**src/rtl/sseg_scan_ctrl.sv**
```systemverilog
`default_nettype none
// ============================================================================
// Module   : sseg_scan_ctrl
// Brief    : Time-multiplexed scan controller for an 8-digit common-anode
//            seven-segment display. Shadow registers (hex nibbles, decimal
//            points, digit mask) are reloaded only at frame boundaries via a
//            LOAD_REQ/LOAD_ACK handshake. Each digit slot begins with an
//            all-anodes-off blank interval to avoid ghosting.
// Options  : SSEG_LZ_BLANK_EN - when defined, leading zeros are suppressed at
//            load time (digit 0 always shown).
// Revision : 1.0 - initial release
// ============================================================================
module sseg_scan_ctrl #(
    parameter int NUM_DIG   = 8,
    parameter int SCAN_DIV  = 100000,
    parameter int BLANK_CYC = 1000
) (
    input  logic        CLK,
    input  logic        RST_N,
    input  logic [31:0] DATA,
    input  logic [7:0]  DP,
    input  logic [7:0]  EN_MASK,
    input  logic        LOAD_REQ,
    output logic        LOAD_ACK,
    output logic [7:0]  SSEG_CA,
    output logic [7:0]  SSEG_AN,
    output logic        FRAME
);

    localparam int                 c_DIV_W      = $clog2(SCAN_DIV);
    localparam logic [c_DIV_W-1:0] c_DIV_LAST   = c_DIV_W'(SCAN_DIV - 1);
    localparam logic [c_DIV_W-1:0] c_BLANK_LAST = c_DIV_W'((BLANK_CYC == 0) ? 0 : BLANK_CYC - 1);
    localparam logic [2:0]         c_IDX_LAST   = 3'(NUM_DIG - 1);
    localparam logic               c_NO_BLANK   = (BLANK_CYC == 0);

    typedef enum logic [0:0] {
        BLANK = 1'b0,
        DRIVE = 1'b1
    } state_t;

    state_t             r_state;
    state_t             w_state_nxt;
    logic [c_DIV_W-1:0] r_div_cnt;
    logic [2:0]         r_idx;
    logic [31:0]        r_data;
    logic [7:0]         r_dp;
    logic [7:0]         r_mask;
    logic [7:0]         r_an;
    logic [7:0]         r_ca;
    logic               r_frame;
    logic               r_ack;

    logic               w_slot_end;
    logic               w_frame_end;
    logic               w_load;
    logic [7:0]         w_load_mask;
    logic [7:0]         w_onehot;
    logic [3:0]         w_nib;
    logic [6:0]         w_seg;
    logic [7:0]         w_an_nxt;
    logic [7:0]         w_ca_nxt;

    assign w_slot_end  = (r_div_cnt == c_DIV_LAST);
    assign w_frame_end = w_slot_end && (r_idx == c_IDX_LAST);
    assign w_load      = w_frame_end && LOAD_REQ;

`ifdef SSEG_LZ_BLANK_EN
    logic [7:0] w_lz_keep;

    // Keep digit i only if some nibble at or above i is nonzero; digit 0 always kept
    always_comb begin
        w_lz_keep    = 8'h00;
        w_lz_keep[7] = |DATA[31:28];
        for (int i = 6; i >= 1; i--) begin
            w_lz_keep[i] = w_lz_keep[i+1] | (|DATA[4*i +: 4]);
        end
        w_lz_keep[0] = 1'b1;
        w_load_mask  = EN_MASK & w_lz_keep;
    end
`else
    assign w_load_mask = EN_MASK;
`endif

    // Slot divider and digit index; index advances when a slot completes
    always_ff @(posedge CLK) begin
        if (!RST_N) begin
            r_div_cnt <= '0;
            r_idx     <= 3'd0;
        end else if (w_slot_end) begin
            r_div_cnt <= '0;
            r_idx     <= (r_idx == c_IDX_LAST) ? 3'd0 : r_idx + 3'd1;
        end else begin
            r_div_cnt <= r_div_cnt + 1'b1;
        end
    end

    // FSM state register
    always_ff @(posedge CLK) begin
        if (!RST_N) begin
            r_state <= BLANK;
        end else begin
            r_state <= w_state_nxt;
        end
    end

    // Next-state and pre-register pin values for the digit in the current slot
    always_comb begin
        w_state_nxt = r_state;
        w_an_nxt    = 8'hFF;
        w_ca_nxt    = 8'hFF;
        w_onehot    = 8'b1 << r_idx;
        w_nib       = r_data[{r_idx, 2'b00} +: 4];
        w_seg       = 7'h00;
        case (w_nib)
            4'h0: w_seg = 7'h3F;
            4'h1: w_seg = 7'h06;
            4'h2: w_seg = 7'h5B;
            4'h3: w_seg = 7'h4F;
            4'h4: w_seg = 7'h66;
            4'h5: w_seg = 7'h6D;
            4'h6: w_seg = 7'h7D;
            4'h7: w_seg = 7'h07;
            4'h8: w_seg = 7'h7F;
            4'h9: w_seg = 7'h6F;
            4'hA: w_seg = 7'h77;
            4'hB: w_seg = 7'h7C;
            4'hC: w_seg = 7'h39;
            4'hD: w_seg = 7'h5E;
            4'hE: w_seg = 7'h79;
            default: w_seg = 7'h71;
        endcase
        case (r_state)
            BLANK: begin
                if (c_NO_BLANK || (r_div_cnt == c_BLANK_LAST)) begin
                    w_state_nxt = DRIVE;
                end
            end
            default: begin
                if (w_slot_end) begin
                    w_state_nxt = c_NO_BLANK ? DRIVE : BLANK;
                end
                if (|(r_mask & w_onehot)) begin
                    w_an_nxt = ~w_onehot;
                    w_ca_nxt = ~{|(r_dp & w_onehot), w_seg};
                end
            end
        endcase
    end

    // Shadow registers change only on reset or an accepted boundary load
    always_ff @(posedge CLK) begin
        if (!RST_N) begin
            r_data <= 32'h0;
            r_dp   <= 8'h00;
            r_mask <= 8'h00;
        end else if (w_load) begin
            r_data <= DATA;
            r_dp   <= DP;
            r_mask <= w_load_mask;
        end
    end

    // Registered pins and one-cycle FRAME/LOAD_ACK pulses
    always_ff @(posedge CLK) begin
        if (!RST_N) begin
            r_an    <= 8'hFF;
            r_ca    <= 8'hFF;
            r_frame <= 1'b0;
            r_ack   <= 1'b0;
        end else begin
            r_an    <= w_an_nxt;
            r_ca    <= w_ca_nxt;
            r_frame <= w_frame_end;
            r_ack   <= w_load;
        end
    end

    assign SSEG_AN  = r_an;
    assign SSEG_CA  = r_ca;
    assign FRAME    = r_frame;
    assign LOAD_ACK = r_ack;

endmodule
`default_nettype wire

```
**config.mk**
```make
export PLATFORM = ihp-sg13g2
export DESIGN_NAME = sseg_scan_ctrl
export DESIGN_NICKNAME = d
export VERILOG_FILES = /design/src/rtl/sseg_scan_ctrl.sv
export SDC_FILE = /design/constraint.sdc
export NUM_CORES = 1
export LEC_CHECK = 0
export ABC_AREA = 1
export BUFFER_PORTS_ARGS = -buffer_cell sg13g2_buf_1
export CELL_PAD_IN_SITES_DETAIL_PLACEMENT = 0
export CELL_PAD_IN_SITES_GLOBAL_PLACEMENT = 1
export CORE_MARGIN = 25
export CORE_UTILIZATION = 48
export DETAILED_ROUTE_END_ITERATION = 12
export PLACE_DENSITY = 0.91
export RECOVER_POWER = 25
export REMOVE_ABC_BUFFERS = 1
export SYNTH_ARGS = -nofsm -noshare
export SYNTH_HDL_FRONTEND = slang
export SYNTH_SLANG_ARGS = --single-unit
```
**constraint.sdc**
```tcl
create_clock -name CLK -period 1.85 [get_ports CLK]
set_input_delay 0.0925 -clock CLK [delete_from_list [all_inputs] [get_ports CLK]]
set_output_delay 0.0925 -clock CLK [all_outputs]
set_load 0.02 [all_outputs]
```
Word level (Yosys, flattened, before mapping)
Memories as Yosys holds them, arrays and structs flattened.
Index checks and enable logic that the tools add are counted.
Storage, ports and cells
  ROM bits: 112
  register bits: 87
  memories kept: 1
Memory list
  (no name shown): depth 16, bits a word 7, rd ports 1, clocked after Yosys merged registers in 0, wr ports 0, line 114  | case (w_nib)
Operators by class
  eq/ne operators: 3
  reduce and logical (&&, ||, !) cells: 6
  mux-type cells: 4
  add/subtract/negate cells: 2
  bitwise gates (word level): 5
  shift-type cells: 2
Operators by type and width (count)
  $shiftx A32 B6 Y4: 1
  $add A17 B1 Y17 const B: 1
  $eq A17 B10 Y1 const B: 1
  $eq A17 B17 Y1 const B: 1
  $and A8 B8 Y8: 2
  $not A8 Y8: 2
  $reduce_or A8 Y1: 2
  $shl A1 B3 Y8 const A: 1
  $add A3 B1 Y3 const B: 1
  $eq A3 B3 Y1 const B: 1
  $mux W1: 3
  $mux W3: 1
  $reduce_and A3 Y1: 1
  $logic_and A1 B1 Y1: 2
  $reduce_or A2 Y1: 1
  $not A1 Y1: 1

Longest topological paths before layout
Gate-level depths: netlist (run 1).
  word-level depth: 4
  gate-level depth with buffers: 12
  gate-level depth less buffers: 12

Worst setup path before layout (run 1)
Ideal clock, no wire load.
  path kind: reg-to-reg
  from: register r_div_cnt[0]
  to: register r_div_cnt[16]
  clock period less this slack: 1.257 ns
  arrival time: 1.138 ns
  buffers on the path: 0
  data required time: 1.731 ns
  library setup time: 0.119 ns
  setup slack: 0.593 ns
  stages on the path, launching flop included: 10
  path through: dfrbpq_1 nand2_2 nor3_2 nand3_1 nor3_2 nand3_1 nor3_2 nand2_2 nand2_2 nor2b_2
Between the ends
  cells in the longest elaborated chain, start to end: 2
  elaborated cells between the ends (all ways): 3
RTL lines
  from (decl): line 43  | logic [c_DIV_W-1:0] r_div_cnt;
  from (signal assigned): line 93  | r_div_cnt <= r_div_cnt + 1'b1;
  parallel branches: the longest is 2 deep, another holds $add A17 B1 Y17
Several ways; the timed one is not identified.
A chain may end at the register's enable or synchronous reset.

Worst setup path in the final report (run 1)
  from: register r_div_cnt[0]
  to: register r_data[24]
Between the ends
  cells in the longest elaborated chain, start to end: 3
RTL lines
  $eq A17 B17 Y1: line 63  | assign w_slot_end = (r_div_cnt == c_DIV_LAST);
  $logic_and A1 B1 Y1: line 64  | assign w_frame_end = w_slot_end && (r_idx == c_IDX_LAST);
  $logic_and A1 B1 Y1: line 65  | assign w_load = w_frame_end && LOAD_REQ;
  to (signal assigned): line 153  | r_data <= 32'h0;
  to (signal assigned): line 157  | r_data <= DATA;
  to (decl): line 45  | logic [31:0] r_data;
Every way passes these cells.

==> results.txt, run 1 <==
The largest fanout of any net on the critical path came out at 8. The kind of path behind the tightest hold check is primary input to register. The die outline height is 175 µm. TritonCTS built the clock tree.

The design draws 3.78 mW. The first-pass GRT wire length is 24.0 mm. The run finished, with violations left.

The routed design could run at a clock period as short as 1.63 ns. The maximum clock rate is 615 MHz. The remaining global-route overflow is 0.

STA puts the critical path data required time at 2.05 ns. The starting DRC count in detailed routing is 259. The number of max-fanout violations in the final report is 1.

The clock sink count came out at 87. The proportion of synthesized chip area in sequential cells came out at 57.0%. The per-cell routed wire length is 20.2 µm. The boundary pin count came out at 69. The critical path startpoint category is a register. The worst register-to-register path ends at r_data[24]$_SDFFE_PN0P_.

The end point of the critical path is r_data[24]$_SDFFE_PN0P_. The number of antenna violations at the first check in global routing is 0. The sequential cell area in the final layout is 0.00426 mm². The worst path arrival time is 1.83 ns. The number of rows created at floorplan came out at 32. The post-detailed-route count of antenna-violating nets is 0. At the end of routability-driven placement, the weighted congestion stood at 0.517. The clock edge transition at the registers on the reported setup and hold paths is 0.03 ns. The HPWL after detailed placement is 11.2 mm. Measured against its own limit, the worst slew margin works out to 91.1%. Summed over all failing endpoints, the final setup total negative slack is 0 ns.

The analysis attributes to cell leakage a power of 366 nW. The die outline area came out at 0.0306 mm². The combined area of the multi-input logic cells came out at 0.00288 mm². At the pin with the least slew margin, the transition time is 0.224 ns. The library cell used most frequently in the layout, excluding fill and tap cells, is sg13g2_nand2_1. The final standard cell area without fillers is 0.00994 mm². The pin count of the biggest net entering global routing is 17. The H-tree depth is 4. The worst reg-to-reg setup slack came out at 0.22 ns. The count of port buffers added during placement is 68. The worst setup path is captured at a register. The number of cells on the worst reg-to-reg path is 12. The final setup violation count is 0. The DRC violations left came out at 0.

The buffer type at the clock tree root is sg13g2_buf_4. Setup repair after global routing left no endpoint under its margin. The most critical setup path has its startpoint at r_div_cnt[0]$_SDFF_PP0_. The die outline width came out at 175 µm.

The setup skew after layout is 0.00578 ns. The setup path with the least slack is of type register to register. The number of tap cells added at floorplan came out at 0.

The effective utilization at floorplan is 49.7%. The final-report max-slew violation count came out at 0. Across every metal layer, demand over resource in global routing totals 6.76%. The length of the first detailed-routing pass in iterations came out at 4. The max-capacitance violation count came out at 0. The worst register-to-register path begins at r_div_cnt[0]$_SDFF_PP0_. The checks that failed: fanout limit.

The number of filler instances in the final layout is 770. The number of global-route vias before repair was 3928. The count of antenna diodes in the layout came out at 0.

Once placement finished, the instance area stood at 0.00870 mm². Counting the buffers created by CTS gives 17. Summing over every cut layer, the via total after detailed routing is 3793. The number of storage elements in the synthesis netlist is 87. The number of nets in the final layout came out at 772. Summed over all layers, the routed wires come to 14.7 mm. The number of standard cells after synthesis is 485. The number of library cell types mapped by synthesis is 25. The worst-case clock buffer depth is 2.

The number of warnings issued by yosys came out at 1. VDD sags by at most 5.01 mV. The power density relative to cell area came out at 380 mW/mm². Leaving out fill and tap cells, the most frequent cells in the layout are sg13g2_nand2_1 (154), sg13g2_buf_1 (98), sg13g2_dfrbpq_1 (87), sg13g2_tiehi (87), sg13g2_a21oi_1 (63). The final critical-path share of the clock period came out at 87.9%. The cell area after technology mapping came out at 0.00748 mm².

On the final layout, the worst hold slack is 0.115 ns. Buffers added to address setup during post-CTS repair amount to 0. In the routed layout, each cell is associated on average with a via count of 5.21. The clock latency on the worst-skew pair is 0.34 ns. Relative to the synthesized area, the layout overhead comes to 33.0%. Each instance of the synthesized netlist takes up on average 15.4 µm².

In the final layout, the share of cells above drive strength 1 is 4.53%. The total area inside the core boundary comes to 0.0150 mm². The final count of hold timing violations came out at 0.
-- repair_timing --
action / CTS / global route
endpoints found under the setup margin: 0 / 13
gates resized for setup: 0 / 1
hold endpoints to repair: 49 / 0
hold buffers: 49 / 0
-- metal layers --
| metal | up-vias | GRT usage (%) | routed length [µm] |
|---|---|---|---|
| Metal1 | 2052 | - | - |
| Metal2 | 1646 | 17.3 | 8030 |
| Metal5 | - | 0 | 15 |
| Metal4 | 2 | 0.232 | 522 |
| Metal3 | 93 | 10.3 | 6150 |
-- flip-flops by register name (all words and copies together), names as in the netlist, 3 cells and up --
register / cells
r_div_cnt: 17
r_dp: 8
r_mask: 8
SSEG_CA: 8
SSEG_AN: 8
r_idx: 3
r_data: 32
-- worst max-delay path, stage by stage (launching register included) --
cell and delay [ns]:
sg13g2_dfrbpq_1 0.20, sg13g2_nand2_2 0.09, sg13g2_nor3_2 0.12, sg13g2_nand2_1 0.07, sg13g2_inv_1 0.08, sg13g2_nand4_1 0.11
sg13g2_nor2b_1 0.10, sg13g2_nand2_2 0.13, sg13g2_inv_2 0.11, sg13g2_buf_2 0.13, sg13g2_buf_1 0.16, sg13g2_nand2_1 0.10
sg13g2_a21oi_1 0.09
-- cells by family (layout without fill, tap and decap cells) --
logic type             count (synthesis)  count (layout)  synth area share, %
AO/OA/AOI/OAI                         78              78                 9.78
buffers and inverters                 51             208                 4.39
flip-flops                            87              87                 57.0
other                                  1              87               0.0971
AND/OR/NAND/NOR                      268             268                 28.7
-- area by class of cell --
cell class,count,share of cell area (%)
multi-input combinational,346,29.0
timing repair buffer,151,15.6
tie,87,6.35
clock inverter,9,0.493
inverter,31,1.79
clock buffer,17,3.94
sequential,87,42.9
-- cells in the mapped netlist, drive strengths merged --
cell type / number / area (µm²)
nand3: 17 / 154
nand3b: 2 / 25.4
a21oi: 64 / 586
a221oi: 2 / 29.0
nor2: 36 / 261
inv: 31 / 176
nor2b: 15 / 140
buf: 20 / 152
nand2: 158 / 1160
dfrbpq: 87 / 4260
nand2b: 1 / 9.07
tiehi: 1 / 7.26
a22oi: 4 / 43.4
nor4: 5 / 54.4
o21ai: 8 / 72.6
nand4: 7 / 76.2
nor3: 24 / 240
and2: 3 / 27.2
-- report_power, final --
part	internal [mW]	switching, mW
clock	0.667	0.484
sequential	2.50	0.00205
combinational	0.0764	0.0568
total	3.24	0.543
-- stage by stage --
step	utilization, %	setup slack (ns)	cells
CTS	66.1	0.182	728
global placement	57.9	0.342	653
detailed placement	57.9	0.219	653
floorplan	-	-0.187	551
finish	66.1	0.224	728
global route	66.1	0.00734	728
-- worst min-delay path by stage --
| stage | slack (ns) | to | depth (start not counted) | start |
|---|---|---|---|---|
| 6_report | 0.12 | r_data[25]$_SDFFE_PN0P_ | 4 | LOAD_REQ |
| 5_1_grt | 0.12 | r_data[25]$_SDFFE_PN0P_ | 4 | LOAD_REQ |
| 4_1_cts | 0.09 | r_data[25]$_SDFFE_PN0P_ | 4 | LOAD_REQ |
| 3_5_place_dp | 0.27 | r_mask[1]$_SDFFE_PN0P_ | 3 | EN_MASK[1] |
| 3_3_place_gp | 0.26 | r_data[0]$_SDFFE_PN0P_ | 3 | DATA[0] |
| 2_1_floorplan | 0.18 | r_idx[2]$_SDFFE_PN0P_ | 2 | RST_N |
No activity file was read; power rests on OpenSTA's default activity.
==> run 2: changes to the inputs <==
- PLACE_DENSITY: 0.91 -> unset
- PLACE_DENSITY_LB_ADDON: unset -> 0.15
==> results.txt, run 2 (same netlist as run 1, synthesis figures left out) <==
The worst reg-to-reg setup slack is 0.20 ns (was 0.22 ns). The core region area is 0.0150 mm² (unchanged). The final weighted congestion of routability-driven global placement was 0.518 (was 0.517). The number of antenna violations at the first check in global routing is 0 (unchanged). The total length of routed wires is 14.6 mm (was 14.7 mm). The final critical-path share of the clock period came out at 89.2% (was 87.9%).

The register with the highest flop count is r_data (unchanged). The count of vias placed by the detailed router is 3764 (was 3793). The hold slack came out at 0.123 ns (was 0.115 ns). The end-of-flow core utilization came out at 66.2% (was 66.1%).

The critical path class is register to register (unchanged). The number of placed cells counting well taps came out at 654 (was 653). The post-route setup TNS came out at 0 ns (unchanged). The number of max-fanout violations in the final report came to 1 (unchanged). The remaining global-route overflow is 0 (unchanged). Registers with the most flip-flops: r_data (32), r_div_cnt (17) (unchanged).

The worst path arrival time was 1.85 ns (was 1.83 ns). The DRC violations left is 0 (unchanged). Cells traversed along the worst timing path: nand2_1, nor3_1, nand2_1, inv_1, nand4_1, nor2b_1, nand2_2, inv_1, buf_2, buf_2, nand2_1, a21oi_1 (was nand2_2, nor3_2, nand2_1, inv_1, nand4_1, nor2b_1, nand2_2, inv_2, buf_2, buf_1, nand2_1, a21oi_1). The logic depth of the worst register-to-register path came to 12 (unchanged).

The flip-flop count of the largest register after layout is 32 (unchanged). The minimum period implied by the final worst setup slack came out at 1.65 ns (was 1.63 ns). The critical path startpoint category was a register (unchanged). The maximum single-stage delay on the critical path came out at 0.20 ns (about the same). The length of the first detailed-routing pass in iterations came out at 4 (unchanged).

Most frequent cells in the layout: sg13g2_nand2_1 (155), sg13g2_buf_1 (99), sg13g2_dfrbpq_1 (87), sg13g2_tiehi (87), sg13g2_a21oi_1 (63) (was sg13g2_nand2_1 (154), sg13g2_buf_1 (98), sg13g2_dfrbpq_1 (87), sg13g2_tiehi (87), sg13g2_a21oi_1 (63)). The number of buffers added by the clock tree synthesis step is 17 (unchanged). The required time at the worst-slack endpoint is 2.05 ns (about the same).

The die outline width is 175 µm (unchanged). The most common library cell in the layout ignoring fill and taps is sg13g2_nand2_1 (unchanged). Unrepaired setup endpoints after global routing: false (unchanged).

The number of vias per cell is 5.16 (was 5.21). The clock sink count came to 87 (unchanged). The number of buffers inserted to repair setup after CTS came out at 0 (unchanged). The die outline height came out at 175 µm (unchanged). The kind of path behind the tightest hold check is primary input to register (unchanged). The number of tap cells added at floorplan is 0 (unchanged). The first-pass GRT wire length was 23.5 mm (was 24.0 mm). The H-tree depth came out at 4 (unchanged). The leakage power came out at 365 nW (was 366 nW).

The post-detailed-route count of antenna-violating nets came out at 0 (unchanged). The cell area after placement is 0.00872 mm² (was 0.00870 mm²). The worst-case clock buffer depth is 2 (unchanged).

The overall power of the completed layout came out at 3.77 mW (was 3.78 mW). The count of port buffers added during placement is 68 (unchanged). The launch point of the worst reg-to-reg path is r_div_cnt[0]$_SDFF_PP0_ (unchanged).

The starting DRC count in detailed routing is 137 (was 259). The overall routing resource usage is 6.61% (was 6.76%). The hold path startpoint is LOAD_REQ (unchanged). The capturing element type of the critical path is a register (unchanged). The final standard cell area without fillers came out at 0.00995 mm² (was 0.00994 mm²).

The per-cell routed wire length is 20.1 µm (was 20.2 µm). The clock latency on the worst-skew pair is 0.33 ns (was 0.34 ns). The normalized max-slew margin came out at 89.8% (was 91.1%). The post-place setup slack was 0.211 ns (was 0.219 ns). The hold-critical path endpoint is r_mask[0]$_SDFFE_PN0P_ (was r_data[25]$_SDFFE_PN0P_). The maximum vdd ir drop came out at 6.65 mV (was 5.01 mV).

The final cell count without fillers came out at 729 (was 728). The layout overhead on the synthesized area is 33.1% (was 33.0%). The HPWL after detailed placement came out at 11.3 mm (was 11.2 mm).

The power density relative to cell area came out at 379 mW/mm² (was 380 mW/mm²). The effective utilization at floorplan is 49.7% (unchanged). The setup skew after layout came to 0.00765 ns (was 0.00578 ns).

The number of cells traversed by the worst hold path is 5 (was 4). The clock edge transition at the registers on the reported setup and hold paths was 0.04 ns (was 0.03 ns). The layout cell share with drive strength beyond 1 was 4.25% (was 4.53%). The cell at the slowest stage of the critical path is sg13g2_dfrbpq_1 (unchanged). The largest fanout of any net on the critical path is 8 (unchanged). The pin count of the biggest net entering global routing came to 17 (unchanged). The worst setup slack after layout came out at 0.200 ns (was 0.224 ns). The number of global-route vias before repair came to 3862 (was 3928). The number of rows created at floorplan was 32 (unchanged). The maximum clock rate is 606 MHz (was 615 MHz). Failing checks: fanout limit (unchanged). The die outline area came to 0.0306 mm² (unchanged). The boundary pin count came out at 69 (unchanged). The final count of hold timing violations came out at 0 (unchanged). The CTS tree is built (unchanged). Status: finished with violations (unchanged). The final-report max-slew violation count came out at 0 (unchanged). The max-capacitance violation count is 0 (unchanged). The pin slew with the least headroom to its limit is 0.255 ns (was 0.224 ns).

The reg-to-reg critical path endpoint is r_data[1]$_SDFFE_PN0P_ (was r_data[24]$_SDFFE_PN0P_). The buffer type at the clock tree root is sg13g2_buf_4 (unchanged). The final setup violation count is 0 (unchanged).

The cell with the most instances on the worst path is sg13g2_nand2_1. The count of antenna diodes in the layout came out at 0 (unchanged). The number of nets in the final layout came out at 773 (was 772).
## run 2: layout make-up
type / count / area (µm²)
clock inverters: 9 / 49.0
flip-flops and latches: 87 / 4260
fillers: 778 / 5090
repair buffers: 152 / 1570
tie cells: 87 / 631
inverters: 31 / 176
multi-input cells: 346 / 2870
clock buffers: 17 / 392
## run 2: worst max path at each step
stage	depth (start not counted)	from	end	slack (ns)
final	12	r_div_cnt[0]$_SDFF_PP0_	r_data[1]$_SDFFE_PN0P_	0.20
after global placement	10	r_idx[1]$_SDFFE_PN0P_	SSEG_CA[3]$_SDFF_PN1_	0.22
after floorplan	7	r_idx[2]$_SDFFE_PN0P_	r_data[0]$_SDFFE_PN0P_	-0.19
after detailed placement	10	r_idx[1]$_SDFFE_PN0P_	SSEG_CA[3]$_SDFF_PN1_	0.21
after CTS	11	r_idx[1]$_SDFFE_PN0P_	SSEG_CA[1]$_SDFF_PN1_	0.20
after global routing	12	r_div_cnt[0]$_SDFF_PP0_	r_data[25]$_SDFFE_PN0P_	0.03
## run 2: repair_timing
item | 4_1_cts | 5_1_grt
hold buffers | 49 | 0
setup endpoints to repair | 0 | 2
resized for setup | 0 | 1
endpoints found under the hold margin | 49 | 0
## run 2: layer usage
metal	up-vias	track usage (%)	wire [µm]
Metal2	1642	16.6	8010
Metal3	67	10.5	6360
Metal4	6	0.0871	237
Metal1	2049	-	-
Metal5	-	0	18
## run 2: power breakdown
group	switching, mW	total (mW)	internal [mW]
Clock	0.474	1.14	0.666
Combinational	0.0570	0.133	0.0763
Sequential	0.00171	2.50	2.50
## run 2: worst max-delay path: cells and delay by family (launching register included)
family / cells / cell delay (ns)
AOI/OAI and AO/OA: 1 / 0.08
and+or+nand+nor: 7 / 0.70
buffers and inverters: 4 / 0.54
DFF: 1 / 0.20
==> run 3: changes to the inputs <==
- CORE_ASPECT_RATIO: unset -> 1.75
==> results.txt, run 3 (same netlist as run 1, synthesis figures left out) <==
Status: finished with violations (unchanged). Failing checks: fanout limit (unchanged). The overall power of the completed layout came out at 4.51 mW (was 3.77 mW). The final-report max-slew violation count came out at 0 (unchanged). The HPWL after detailed placement is 12.1 mm (was 11.3 mm). The top layer used by detailed routing was Metal4 (was Metal5). The number of buffers added by the clock tree synthesis step is 17 (unchanged). The count of cells resized by post-cts repair was 0 (unchanged). The power density relative to cell area is 439 mW/mm² (was 379 mW/mm²). The length of the first detailed-routing pass in iterations is 4 (unchanged). The post-route setup TNS is 0 ns (unchanged).

Registers with the most flip-flops: r_data (32), r_div_cnt (17) (unchanged). The switching part of the total is 14.0% (was 14.1%). The number of global-route vias before repair came out at 3810 (was 3862). The CTS tree is built (unchanged). The fraction of power consumed by combinational cells came out at 2.9% (was 3.5%). The cell at the slowest stage of the critical path was sg13g2_dfrbpq_1 (unchanged).

The launch point of the worst reg-to-reg path is r_div_cnt[0]$_SDFF_PP0_ (unchanged). The boundary pin count came out at 69 (unchanged). The number of vias per cell is 5.22 (was 5.16).

The number of rows created at floorplan came out at 43 (was 32). The clock edge transition at the registers on the reported setup and hold paths came out at 0.03 ns (was 0.04 ns). The final weighted congestion of routability-driven global placement came out at 0.492 (was 0.518). The final count of hold timing violations is 0 (unchanged). The post-detailed-route count of antenna-violating nets was 0 (unchanged). The relative contribution of the clock network to total power came out at 41.6% (was 30.2%). The H-tree depth came out at 4 (unchanged).

The most common library cell in the layout ignoring fill and taps is sg13g2_nand2_1 (unchanged). The worst-case clock buffer depth is 2 (unchanged). The worst path arrival time is 1.77 ns (was 1.85 ns). The DRC violations left came out at 0 (unchanged). The worst reg-to-reg setup slack is 0.24 ns (was 0.20 ns). The reg-to-reg critical path endpoint is r_data[7]$_SDFFE_PN0P_ (was r_data[1]$_SDFFE_PN0P_). The routed length on Metal2 came to 9.52 mm (was 8.01 mm).

The count of port buffers added during placement came out at 68 (unchanged). The max-capacitance violation count came out at 0 (unchanged). The capturing element type of the critical path is a register (unchanged). The starting DRC count in detailed routing is 202 (was 137). The buffer type at the clock tree root is sg13g2_buf_8 (was sg13g2_buf_4). The switching power is 0.630 mW (was 0.533 mW). Most frequent cells in the layout: sg13g2_nand2_1 (154), sg13g2_buf_1 (98), sg13g2_dfrbpq_1 (87), sg13g2_tiehi (87), sg13g2_a21oi_1 (63) (was sg13g2_nand2_1 (155), sg13g2_buf_1 (99), sg13g2_dfrbpq_1 (87), sg13g2_tiehi (87), sg13g2_a21oi_1 (63)). The hold slack is 0.00756 ns (was 0.123 ns). The number of tap cells added at floorplan came out at 0 (unchanged). The end point of the critical path was r_data[7]$_SDFFE_PN0P_ (was r_data[1]$_SDFFE_PN0P_). The number of placed cells counting well taps came out at 654 (unchanged). The final critical-path share of the clock period is 87.2% (was 89.2%). The flip-flop count of the largest register after layout came to 32 (unchanged). The pin count of the biggest net entering global routing is 17 (unchanged). The number of filler instances in the final layout came out at 746 (was 778).

The layout cell share with drive strength beyond 1 came to 4.55% (was 4.25%). The required time at the worst-slack endpoint is 2.01 ns (was 2.05 ns). The layout overhead on the synthesized area is 37.5% (was 33.1%).

The maximum clock rate came to 620 MHz (was 606 MHz). The pin slew with the least headroom to its limit came out at 0.316 ns (was 0.255 ns). The clock latency on the worst-skew pair came out at 0.30 ns (was 0.33 ns). The Metal4 layer wire length in the routed design came out at 402 µm (was 237 µm). The largest fanout of any net on the critical path is 8 (unchanged).

The total length of routed Metal3 wires was 5.60 mm (was 6.36 mm). Unrepaired setup endpoints after global routing: false (unchanged). The count of antenna diodes in the layout came out at 0 (unchanged).

The remaining global-route overflow came out at 0 (unchanged). The normalized max-slew margin came out at 87.4% (was 89.8%). The kind of path behind the tightest hold check was primary input to register (unchanged). The core region area came out at 0.0152 mm² (was 0.0150 mm²). The die outline width is 144 µm (was 175 µm).

The per-cell routed wire length was 21.4 µm (was 20.1 µm). The clock sink count is 87 (unchanged). The first-pass GRT wire length was 24.9 mm (was 23.5 mm). The startpoint of the most critical setup path is r_div_cnt[0]$_SDFF_PP0_ (unchanged). The power share of the sequential group came out at 55.5% (was 66.2%). The total length of routed wires came out at 15.5 mm (was 14.6 mm). The number of max-fanout violations in the final report came out at 1 (unchanged).

The critical path class is register to register (unchanged). The final setup violation count came out at 0 (unchanged). The final cell count without fillers came out at 725 (was 729). The overall routing resource usage is 7.13% (was 6.61%).

The count of vias placed by the detailed router came out at 3783 (was 3764). The maximum single-stage delay on the critical path came out at 0.20 ns (about the same). The minimum period implied by the final worst setup slack came out at 1.61 ns (was 1.65 ns). The die outline area is 0.0310 mm² (was 0.0306 mm²). The register with the highest flop count was r_data (unchanged). The maximum vdd ir drop came out at 4.86 mV (was 6.65 mV). Cells traversed along the worst timing path: nand2_2, nor3_2, nand2_1, inv_1, nand4_1, nor2b_1, nand2_2, inv_1, buf_2, buf_8, nand2_1, a21oi_1 (was nand2_1, nor3_1, nand2_1, inv_1, nand4_1, nor2b_1, nand2_2, inv_1, buf_2, buf_2, nand2_1, a21oi_1). The effective utilization at floorplan was 49.1% (was 49.7%). The number of nets in the final layout came to 769 (was 773).

The die outline height is 215 µm (was 175 µm). The critical path startpoint category is a register (unchanged). The logic depth of the worst register-to-register path is 12 (unchanged). The number of buffers inserted to repair setup after CTS is 0 (unchanged). The number of antenna violations at the first check in global routing is 0 (unchanged). The internal power came out at 3.88 mW (was 3.24 mW). The leakage power is 371 nW (was 365 nW). The setup skew after layout came out at 0.00714 ns (was 0.00765 ns).
-- run 3: per-layer routing --
layer,GRT usage [%],up-vias
Metal5,0,-
Metal4,0.0450,0
Metal3,9.12,62
Metal2,20.9,1671
Metal1,-,2050
-- run 3: worst min path at each step --
stage	startpoint	endpoint	slack, ns	cells after the start
global route	EN_MASK[4]	r_mask[4]$_SDFFE_PN0P_	0.02	3
detailed placement	DATA[23]	r_data[23]$_SDFFE_PN0P_	0.27	3
finish	EN_MASK[4]	r_mask[4]$_SDFFE_PN0P_	0.008	3
CTS	EN_MASK[4]	r_mask[4]$_SDFFE_PN0P_	0.005	3
floorplan	RST_N	r_idx[2]$_SDFFE_PN0P_	0.18	2
global placement	DATA[22]	r_data[22]$_SDFFE_PN0P_	0.27	3
-- run 3: what timing repair did --
action                                  in CTS  in global routing
hold buffers                                45                  0
endpoints found under the hold margin       45                  0
endpoints found under the setup margin       0                  0
-- run 3: cell type report --
type	count	area [µm²]	share of cell area, %
clock buffer	17	749	7.29
timing repair buffer	148	1530	14.9
multi-input combinational	346	2880	28.0
sequential	87	4260	41.5
inverter	31	176	1.71
tie	87	631	6.14
clock inverter	9	49.0	0.476
-- run 3: worst max-delay path, delay by kind of cell (launching register included) --
kind,cells,cell delay [ns]
and+or+nand+nor,7,0.66
DFF,1,0.20
buffers and inverters,4,0.52
AOI/OAI and AO/OA,1,0.09
-- run 3: power groups by stage --
stage / Sequential [mW] / Combinational [mW] / Clock, mW
after floorplan: 2.52 / 0.0307 / 0
after global routing: 2.50 / 0.146 / 1.98
final: 2.50 / 0.131 / 1.88
after detailed placement: 2.52 / 0.0700 / 0
after global placement: 2.52 / 0.0699 / 0
after CTS: 2.50 / 0.127 / 1.91
-- run 3: through the flow --
step / util [%] / setup slack [ns] / area [µm²]
floorplan: - / -0.187 / 7950
global placement: 57.5 / 0.286 / 8750
detailed placement: 57.5 / 0.267 / 8750
CTS: 67.6 / 0.255 / 10300
global route: 67.6 / 0.0706 / 10300
finish: 67.6 / 0.237 / 10300
